**config.mk**
```make
export PLATFORM = asap7
export DESIGN_NAME = data_mem_arbiter
export DESIGN_NICKNAME = d
export VERILOG_FILES = /design/src/rtl/data_mem_arbiter.sv
export SDC_FILE = /design/constraint.sdc
export NUM_CORES = 1
export LEC_CHECK = 0
export BUFFER_PORTS_ARGS = -buffer_cell BUFx3_ASAP7_75t_R
export CORE_MARGIN = 1.5
export CORE_UTILIZATION = 31
export CORNER = BC
export DETAILED_ROUTE_END_ITERATION = 8
export GPL_TIMING_DRIVEN = 0
export PLACE_DENSITY = 0.88
export REMOVE_ABC_BUFFERS = 1
export SKIP_CTS_REPAIR_TIMING = 1
export SKIP_LAST_GASP = 1
export SYNTH_ARGS = -nofsm -noshare
export SYNTH_HDL_FRONTEND = slang
export SYNTH_SLANG_ARGS = --single-unit
```
**constraint.sdc**
```tcl
# times in ps, capacitances in fF
create_clock -name clk -period 450 [get_ports clk]
set_input_delay 22.5 -clock clk [delete_from_list [all_inputs] [get_ports clk]]
set_output_delay 22.5 -clock clk [all_outputs]
set_load 0.5 [all_outputs]
```
**src/rtl/data_mem_arbiter.sv**
```systemverilog
// Core/DMA data-memory arbiter: fixed priority with DMA starvation guard, or round robin when DMEM_ARB_ROUND_ROBIN_EN is defined.
// Grant is combinational and read data returns one cycle after it; a losing requester sees core_stall=1 / dma_gnt=0 and holds.
module data_mem_arbiter #(
  parameter int DMA_MAX_WAIT = 8,
  parameter int WAIT_CNT_W   = 4
) (
  input  logic        clk,
  input  logic        rst_n,
  input  logic        core_memread,
  input  logic        core_memwrite,
  input  logic [31:0] core_addr,
  input  logic [31:0] core_wdata,
  input  logic [3:0]  core_sign_mask,
  output logic [31:0] core_rdata,
  output logic        core_stall,
  input  logic        dma_req,
  input  logic        dma_we,
  input  logic [31:0] dma_addr,
  input  logic [31:0] dma_wdata,
  output logic        dma_gnt,
  output logic        dma_rvalid,
  output logic [31:0] dma_rdata,
  output logic [31:0] mem_addr,
  output logic [31:0] mem_wdata,
  output logic        mem_memread,
  output logic        mem_memwrite,
  output logic [3:0]  mem_sign_mask,
  input  logic [31:0] mem_read_data
);

  typedef enum logic [1:0] {RD_NONE, RD_CORE, RD_DMA} rd_owner_e;
  typedef enum logic {LG_CORE, LG_DMA} last_grant_e;

  localparam logic [WAIT_CNT_W-1:0] CNT_MAX    = '1;
  localparam logic [WAIT_CNT_W-1:0] WAIT_LIMIT = WAIT_CNT_W'(DMA_MAX_WAIT);

  logic                  w_core_req;
  logic                  w_dma_win;
  logic                  w_core_win;
  rd_owner_e             r_rd_owner;
  rd_owner_e             w_rd_owner_nxt;
  last_grant_e           r_last_grant;
  last_grant_e           w_last_grant_nxt;
  logic [WAIT_CNT_W-1:0] r_wait_cnt;
  logic [WAIT_CNT_W-1:0] w_wait_cnt_nxt;

  assign w_core_req = core_memread | core_memwrite;

  // Grants are forced off while reset is asserted so no access escapes to memory.
  always_comb begin
    w_dma_win  = 1'b0;
    w_core_win = 1'b0;
    if (rst_n) begin
`ifdef DMEM_ARB_ROUND_ROBIN_EN
      w_dma_win  = dma_req & (~w_core_req | (r_last_grant == LG_CORE));
`else
      w_dma_win  = dma_req & (~w_core_req | (r_wait_cnt >= WAIT_LIMIT));
`endif
      w_core_win = w_core_req & ~w_dma_win;
    end
  end

  always_comb begin
    mem_addr      = '0;
    mem_wdata     = '0;
    mem_memread   = 1'b0;
    mem_memwrite  = 1'b0;
    mem_sign_mask = '0;
    if (w_dma_win) begin
      mem_addr      = dma_addr;
      mem_wdata     = dma_wdata;
      mem_memread   = ~dma_we;
      mem_memwrite  = dma_we;
      mem_sign_mask = 4'b0111;
    end else if (w_core_win) begin
      mem_addr      = core_addr;
      mem_wdata     = core_wdata;
      mem_memread   = core_memread;
      mem_memwrite  = core_memwrite;
      mem_sign_mask = core_sign_mask;
    end
  end

  assign dma_gnt    = w_dma_win;
  assign core_stall = rst_n & w_core_req & ~w_core_win;
  assign core_rdata = mem_read_data;
  assign dma_rvalid = (r_rd_owner == RD_DMA);
  assign dma_rdata  = dma_rvalid ? mem_read_data : '0;

  always_comb begin
    w_rd_owner_nxt   = RD_NONE;
    w_last_grant_nxt = r_last_grant;
    if (w_dma_win) begin
      w_last_grant_nxt = LG_DMA;
      if (!dma_we) w_rd_owner_nxt = RD_DMA;
    end else if (w_core_win) begin
      w_last_grant_nxt = LG_CORE;
      if (core_memread) w_rd_owner_nxt = RD_CORE;
    end
  end

`ifdef DMEM_ARB_ROUND_ROBIN_EN
  assign w_wait_cnt_nxt = '0;
`else
  always_comb begin
    w_wait_cnt_nxt = r_wait_cnt;
    if (!dma_req || w_dma_win) begin
      w_wait_cnt_nxt = '0;
    end else if (r_wait_cnt != CNT_MAX) begin
      w_wait_cnt_nxt = r_wait_cnt + WAIT_CNT_W'(1);
    end
  end
`endif

  always_ff @(posedge clk or negedge rst_n) begin
    if (!rst_n) begin
      r_rd_owner   <= RD_NONE;
      r_last_grant <= LG_DMA;
      r_wait_cnt   <= '0;
    end else begin
      r_rd_owner   <= w_rd_owner_nxt;
      r_last_grant <= w_last_grant_nxt;
      r_wait_cnt   <= w_wait_cnt_nxt;
    end
  end

endmodule

```
# == Yosys cells after proc, flatten, opt, wreduce, memory -nomap -nowiden ==
# Cells that the tools add are included.
# Widths: inputs -> output; s select.
# totals
input_bits,170
output_inout_bits,137
regBits,6
wordCells,38
# op_classes
n_reduce_logical,3
add_sub_neg,1
n_eq_ne,2
mux,19
n_lt_le_gt_ge,1
bitwise,10
# ops
operator,n
$mux 32,5
$mux 4,4
$mux 1,8
$add 4x1->4 const B,1
$and 1x1->1,4
$ge 4x4->1 const B,1
$mux 2,2
$ne 4x4->1 const B,1
$not 1->1,4
$eq 2x2->1 const B,1
$or 1x1->1,2
$reduce_bool 2->1,1
$logic_not 1->1,1
$logic_or 1x1->1,1

# == Longest topological paths before layout ==
# Gate-level depths: netlist of the first run.
# logic_depth
ltp_word,9
ltp_mapped,6
ltp_nobuf,3

# == Least setup slack after synthesis of the first run ==
# No wires, ideal clock.
# synth_path
path_kind,reg2out
start,reg r_wait_cnt[3]
end,out mem_addr[23]
path_stages_with_launch,7
t_arrival_ps,139.5
setup_slack_ps,288.0
path_cell_list,DFFASRHQNx1 -> BUFx6f -> OAI21x1 -> AND2x4 -> BUFx12f -> BUFx6f -> AO32x2
# synth_via
elab_chain_cells,8
# synth_lines
item,line,source
"start, declared",44,logic [WAIT_CNT_W-1:0] r_wait_cnt;
"start signal, assigned",123,r_wait_cnt <= w_wait_cnt_nxt;
$ge 4x4->1 *,57,w_dma_win = dma_req & (~w_core_req | (r_wait_cnt >= WAIT_LIMIT));
$or 1x1->1 *,57,
$and 1x1->1 *,57,
$not 1->1,59,w_core_win = w_core_req & ~w_dma_win;
$and 1x1->1,59,
$mux 1,53,if (rst_n) begin
$mux 32,75,end else if (w_core_win) begin
$mux 32 *,69,if (w_dma_win) begin
"end, declared",23,"output logic [31:0] mem_addr,"
# Every way passes the cells marked *; elsewhere a longest branch is shown, timed or not.

# == Worst setup path after layout of the first run ==
# layout_path
start,in dma_req
end,out mem_addr[30]
# layout_via
elab_chain_cells,6
# layout_lines
item,line,source
"start, declared",16,"input logic dma_req,"
$and 1x1->1 *,57,
$not 1->1,59,
$and 1x1->1,59,
$mux 1,53,
$mux 32,75,
$mux 32 *,69,
# Marks and branches as above.

==> results of run 1 <==
[per-stage QoR]
step	hold WS, ps	cell area, sq um	worst slack (ps)	total power [mW]	cells
detailed placement	27.3	44.6	205	0.128	508
floorplan	5.60	16.1	269	0.0398	142
global placement	27.3	44.6	207	0.127	508
global route	4.33	44.9	185	0.149	512
finish	5.63	44.9	183	0.143	512
CTS	-6.56	44.8	206	0.144	511
[layout by cell type, fill, tap and decap left out, drive strengths merged]
cell,count
AOI211,1
INV,5
OAI21,2
OR3,3
OA211,1
AND2,4
AND4,2
AO21,3
AO32,66
TIEHI,6
AND3,35
OR4,1
NAND2,3
NOR2,1
DFFASRHQN,6
OA21,3
BUF,310
[synthesized netlist by cell type, drive strengths merged]
library cell / instances / area (sq um)
OAI21: 2 / 0.233
AO21: 3 / 0.262
OR4: 1 / 0.102
OA21: 3 / 0.306
AND4: 2 / 0.204
AOI211: 1 / 0.175
DFFASRHQN: 6 / 2.27
OR3: 3 / 0.277
TIEHI: 1 / 0.0437
AND2: 4 / 0.408
BUF: 62 / 5.60
OA211: 1 / 0.117
NAND2: 3 / 0.262
NOR2: 1 / 0.0875
AND3: 35 / 3.06
INV: 5 / 0.233
AO32: 66 / 7.80
[routing by layer]
| layer | track usage, % | part of all wire, % |
|---|---|---|
| M2 | 18.8 | 25 |
| M3 | 19.9 | 35 |
| M4 | 15.6 | 27 |
| M5 | 8.09 | 13 |
| M6 | 0 | 0 |
| M7 | 0 | 0 |
[final timing paths]
kind / startpoint / end / slack [ps]
min in group clk: core_memread / r_rd_owner[0] / 10
max reg2reg: r_wait_cnt[3] / r_wait_cnt[3] / 305
max in group asynchronous: rst_n / r_rd_owner[0] / 433
min reg2reg: r_wait_cnt[3] / r_wait_cnt[3] / 58
max: dma_req / mem_addr[30] / 183
min: rst_n / r_wait_cnt[0] / 6
[where the power goes]
part	internal, mW	total [mW]	leakage, nW	switching (mW)
combinational	0.0766	0.111	29.3	0.0345
sequential	0.0140	0.0170	0.631	0.00300
clock	0.00882	0.0153	0.130	0.00651
total	0.0994	0.143	30.0	0.0441
[worst max-delay path: stages]
cell and delay [ps]:
BUFx3_ASAP7_75t_R 46, INVx2_ASAP7_75t_R 14, OA21x2_ASAP7_75t_R 56, AO32x2_ASAP7_75t_R 54, BUFx3_ASAP7_75t_R 14
[state kept, by name, summed over array words and instances (netlist names)]
name and flops:
r_rd_owner 2, r_wait_cnt 4
[cell families after synthesis]
group | synth area share (%)
buffers and inverters | 27.2
flip-flops | 10.6
AO/OA/AOI/OAI | 41.5
other | 0.204
AND/OR/NAND/NOR | 20.5
[layout make-up]
cell class	instances	area (sq um)	area share [%]
tie cells	6	0.262	0.585
well taps	60	1.75	3.90
repair buffers	307	26.8	59.8
clock buffers	3	0.219	0.487
flip-flops and latches	6	2.27	5.07
inverters	5	0.233	0.520
multi-input cells	125	13.3	29.6
==> metrics.md, run 1 <==
| Metric | Value |
|---|---|
| Count of mapped cells out of synthesis | `199` |
| Maximum clock frequency | `3750 MHz` |
| Crit path required time | `428 ps` |
| Period utilisation layout | `59.3%` |
| Total routed wirelength | `1420 microns` |
| Via count of the routed design | `3527` |
| Max capacitance violation total | `0` |
| Power Dens Cells | `3200 nW/um^2` |
| Die Ht | `11.3 microns` |
| Leakage dissipation | `30.0 nW` |
| CP Max Fanout | `71` |
| Count of routing violations after the opening detailed-route iteration | `170` |
| Maximum resistive drop on vdd | `0.899 mV` |
| Number of max-slew violations in the final report | `0` |
| Final setup fails | `0` |
| Buffer type at the clock tree root | `BUFx2_ASAP7_75t_R` |
| Effective utilization at floorplan | `32.0%` |
| Critical path start-end classification | `in -> out` |
| Share of the yosys chip area belonging to registers | `10.6%` |
| Path class of the lowest-slack min-delay path | `in -> async` |
| Worst-skew pair later-pin latency | `26 ps` |
| Setup TNS Final | `0 ps` |
| R2r worst-path depth | `3` |
| Layout area overhead | `109%` |
| Synth unique cells | `24` |
| DR vias/cell | `6.89` |
| Layout cell share with drive strength beyond 1 | `72.3%` |
| Clock transition at the register clock pins on the worst setup and hold paths after CTS | `8 ps` |
| Element type at the critical path end | `output port` |
| Synth Register Bits | `6` |
| Slew at the pin with the worst max-slew slack | `157 ps` |
| Post-layout net count | `624` |
| Slew margin rel. | `51.0%` |
| Number of global-route vias before repair | `3337` |
| Horizontal die dimension | `11.3 microns` |
| Wire length of the first global-routing pass | `1930 microns` |
| Post-route minimum period | `267 ps` |
| All-Layer GR Usage | `12.3%` |
| Finished Core Util | `67.1%` |
| Clock Path Buffers | `2` |
| Mean cell area of the mapped netlist | `0.108 sq um` |
| Count of fill cells added during filler insertion | `366` |
| Final antenna diode count | `0` |
| Setup repair after global routing missed its margin | `false` |
| Count of unresolved DRC violations after routing | `0` |
| Number of placement rows | `30` |
| Warning count from the yosys run | `1` |
| DR WL/cell | `2.78 microns` |
| Crit path arrival time | `244 ps` |
| Number of buffers created by CTS | `3` |
| Kind of start point of the critical path | `input pin` |
| Total M3 wirelength after detailed routing | `500 microns` |
| TritonCTS Sinks | `6` |
| TritonCTS clock tree | `done` |
| Hold violation count in the final report | `0` |
| Status | `completed` |
| Area of the mapped netlist | `21.4 sq um` |
| Number of buffers added on ports | `306` |
| Number of ports placed on the die boundary | `307` |
| Pin count of the biggest net entering global routing | `72` |
| M4 wire length | `391 microns` |
| Sum of overflow across all layers after global routing | `0` |
| Total iterations of the first detailed-routing run | `4` |
| Die Outline Area | `128 sq um` |
| Standard cell core area | `66.9 sq um` |
| Worst setup skew after layout | `0.959 ps` |
| HPWL after detailed placement | `1250 microns` |
| Antenna violation net count after detailed routing | `0` |
| M2 Wirelength | `351 microns` |
| Final weighted congestion in routability-driven placement | `0.640` |
| Depth of the CTS H-tree | `1` |
Power figures use the tool's default switching activity.
==> run 2: changes to the inputs <==
Settings changed: ABC_AREA set to 1, CORE_UTILIZATION 31 to 34, PLACE_DENSITY 0.88 to 0.84.
Clock period 450 ps to 270 ps, I/O delays scaled along.
==> metrics.md, run 2 <==
| Metric | Value |
|---|---|
| Maximum resistive drop on vdd | `1.19 mV (+32%)` |
| Mean cell area of the mapped netlist | `0.0885 sq um (-18%)` |
| M4 wire length | `405 microns (+3.6%)` |
| Count of fill cells added during filler insertion | `440 (+20%)` |
| Slew at the pin with the worst max-slew slack | `157 ps (+0.413 ps)` |
| Number of ports placed on the die boundary | `307 (unchanged)` |
| Internal Dissipation | `0.178 mW (+79%)` |
| Total M3 wirelength after detailed routing | `501 microns (+0.20%)` |
| Sequential Power Share | `9.6% (-2.2 points)` |
| Horizontal die dimension | `12.1 microns (+7.1%)` |
| Synth unique cells | `15 (-38%)` |
| Path class of the lowest-slack min-delay path | `in -> reg` |
| Maximum clock frequency | `3880 MHz` |
| Most numerous cell in the Yosys netlist | `INVx1_ASAP7_75t_R` |
| Sum of overflow across all layers after global routing | `0 (unchanged)` |
| Hold Worst Slack | `5.38 ps (-0.252 ps)` |
| Cell types occupying the most area after synthesis | `OAI21x1_ASAP7_75t_R (29%), NAND2x1_ASAP7_75t_R (21%), BUFx2_ASAP7_75t_R (12%)` |
| Number of flip-flops in the largest register | `4 (unchanged)` |
| Total iterations of the first detailed-routing run | `2 (-2)` |
| Effective utilization at floorplan | `35.0% (+3.0 points)` |
| R2r worst-path depth | `4 (+1)` |
| Wire length of the first global-routing pass | `2050 microns (+6.5%)` |
| Hold violation count in the final report | `0 (unchanged)` |
| Antenna violation net count after detailed routing | `0 (unchanged)` |
| Element type at the critical path end | `output port` |
| Register containing the most flip-flops in the final layout | `r_wait_cnt` |
| All-Layer GR Usage | `10.9% (-1.4 points)` |
| Top layer in use | `M5` |
| FF-to-FF setup slack | `117 ps (-188 ps)` |
| Worst setup skew after layout | `0.949 ps (-0.0101 ps)` |
| Final setup fails | `0 (unchanged)` |
| Endpoint of the worst hold path | `r_rd_owner[0]` |
| Final Instance Area | `55.4 sq um (+24%)` |
| Clock transition at the register clock pins on the worst setup and hold paths after CTS | `9 ps (about the same)` |
| Area of the mapped netlist | `28.3 sq um (+32%)` |
| Commonest non-fill, non-tap cell in the layout | `BUFx3_ASAP7_75t_R` |
| Power Dens Cells | `5070 nW/um^2 (+59%)` |
| Count of mapped cells out of synthesis | `320 (+61%)` |
| Count of unresolved DRC violations after routing | `0 (unchanged)` |
| Total power draw | `0.281 mW (+96%)` |
| Number of buffers added on ports | `306 (unchanged)` |
| Biggest area consumer among synthesized cells | `OAI21x1_ASAP7_75t_R` |
| Number of placement rows | `33 (+10%)` |
| Depth of the CTS H-tree | `1 (unchanged)` |
| Final antenna diode count | `0 (unchanged)` |
| Layout cell share with drive strength beyond 1 | `55.2% (-17 points)` |
| Buffer type at the clock tree root | `BUFx2_ASAP7_75t_R` |
| DR WL/cell | `2.08 microns (-25%)` |
| Standard cell core area | `80.8 sq um (+21%)` |
| TritonCTS Sinks | `6 (unchanged)` |
| Warning count from the yosys run | `1 (unchanged)` |
| Via count of the routed design | `3577 (+1.4%)` |
| Post-route minimum period | `258 ps` |
| Max capacitance violation total | `0 (unchanged)` |
| Capture point of the worst reg-to-reg path | `r_rd_owner[0]` |
| Clock Path Buffers | `2 (unchanged)` |
| Clock network power share | `9.3% (-1.4 points)` |
| CP Max Fanout | `31 (-56%)` |
| Reg-to-reg critical path startpoint | `r_wait_cnt[3]` |
| Synth Register Bits | `6 (unchanged)` |
| Startpoint of the most critical hold path | `core_memread` |
| Setup TNS Final | `0 ps (unchanged)` |
| Combinational fraction of design power | `81.1% (+3.6 points)` |
| Die Outline Area | `147 sq um (+15%)` |
| Synth top area share | `29.2% (-2.8 points)` |
| DR vias/cell | `5.44 (-21%)` |
| Leakage dissipation | `38.0 nW (+27%)` |
| Number of global-route vias before repair | `3784 (+13%)` |
| Count of routing violations after the opening detailed-route iteration | `70 (-59%)` |
| Share of the yosys chip area belonging to registers | `8.03% (-2.6 points)` |
| Registers with the highest flip-flop counts | `r_wait_cnt x4, r_rd_owner x2` |
| Total routed wirelength | `1370 microns (-4.1%)` |
| Most common flop cell mapped by yosys | `DFFASRHQNx1_ASAP7_75t_R` |
| Setup repair after global routing missed its margin | `false` |
| Kind of start point of the critical path | `flip-flop` |
| Crit path arrival time | `244 ps (about the same)` |
| Die Ht | `12.1 microns (+7.1%)` |
| NetSw | `0.104 mW (+140%)` |
| Switching portion of total power | `36.9% (+6.1 points)` |
| M2 Wirelength | `322 microns (-8.3%)` |
| Worst-skew pair later-pin latency | `26 ps (about the same)` |
| TritonCTS clock tree | `done` |
| Final weighted congestion in routability-driven placement | `0.588 (-8.1%)` |
| Number of buffers created by CTS | `3 (unchanged)` |
| Number of max-slew violations in the final report | `0 (unchanged)` |
| Status | `completed` |
| Critical path start-end classification | `reg -> out` |
| Share of flip-flops with an asynchronous set or reset | `100% (unchanged)` |
| Layout area overhead | `95.8%` |
| Pin count of the biggest net entering global routing | `34 (-53%)` |
| Most used cells in the layout excluding fill and tap cells | `BUFx3_ASAP7_75t_R (306), INVx1_ASAP7_75t_R (75), OAI21x1_ASAP7_75t_R (71), NAND2x1_ASAP7_75t_R (69), AND3x1_ASAP7_75t_R (33)` |
| Post-layout net count | `763 (+22%)` |
| Depth of the worst hold-timing path | `3` |
| Area after detailed placement | `55.0 sq um (+23%)` |
| HPWL after detailed placement | `1300 microns (+4.0%)` |
| Period utilisation layout | `95.5%` |
| Crit path required time | `257 ps (-171 ps)` |
| Slew margin rel. | `50.8% (-0.13 points)` |
| Commonest cells post-synth | `INVx1_ASAP7_75t_R (75), OAI21x1_ASAP7_75t_R (71), NAND2x1_ASAP7_75t_R (69)` |
[run 2: worst max path at each step]
stage	endpoint	slack, ps	from
CTS	mem_addr[8]	12	r_wait_cnt[3]
global placement	mem_sign_mask[1]	-109	r_wait_cnt[3]
finish	mem_addr[24]	12	r_wait_cnt[3]
global route	mem_wdata[29]	0.8	r_wait_cnt[3]
detailed placement	mem_addr[11]	42	r_wait_cnt[3]
floorplan	mem_sign_mask[0]	-54	r_wait_cnt[3]
[run 2: layout make-up]
type | count | area [sq um] | area share [%]
timing repair buffer | 315 | 28.7 | 51.7
multi-input combinational | 186 | 18.8 | 33.9
inverter | 75 | 3.28 | 5.92
sequential | 6 | 2.27 | 4.10
tap | 66 | 1.92 | 3.47
tie | 6 | 0.262 | 0.473
clock buffer | 3 | 0.219 | 0.395
[run 2: logic make-up (layout without fill, tap and decap cells)]
family / count (synthesis) / after routing / share of synthesized area, %
buffers and inverters: 127 / 393 / 25.9
and+or+nand+nor: 108 / 108 / 33.6
AOI/OAI and AO/OA: 76 / 76 / 31.2
DFF: 6 / 6 / 8.03
xor gates and xnor gates: 2 / 2 / 1.13
other: 1 / 6 / 0.154
[run 2: metrics by stage]
stage | cells | setup WS (ps) | utilization [%]
3_3_place_gp | 645 | -109 | 65.8
6_report | 657 | 12.2 | 68.6
4_1_cts | 654 | 11.7 | 68.3
5_1_grt | 657 | 0.813 | 68.6
2_1_floorplan | 273 | -54.2 | -
3_5_place_dp | 651 | 42.2 | 68.0
[run 2: metal layers]
layer  up-vias  track usage, %
M7           -               0
M6           0               0
M5           0            6.33
M4         113            14.9
M3         379            17.7
M2        1608            16.3
M1        1477               -
[run 2: power groups by stage]
stage | clock [mW] | combinational [mW] | sequential, mW
2_1_floorplan | 0 | 0.0847 | 0.0269
3_3_place_gp | 0 | 0.235 | 0.0273
3_5_place_dp | 0 | 0.230 | 0.0274
4_1_cts | 0.0261 | 0.230 | 0.0270
5_1_grt | 0.0277 | 0.239 | 0.0273
6_report | 0.0261 | 0.228 | 0.0270
[run 2: worst max-delay path, cell delays in order (launching register included)]
cell and delay [ps]:
DFFASRHQNx1_ASAP7_75t_R 51, OAI21x1_ASAP7_75t_R 26, NAND3x2_ASAP7_75t_R 50, BUFx16f_ASAP7_75t_R 32
BUFx16f_ASAP7_75t_R 22, OAI21x1_ASAP7_75t_R 10, BUFx3_ASAP7_75t_R 14
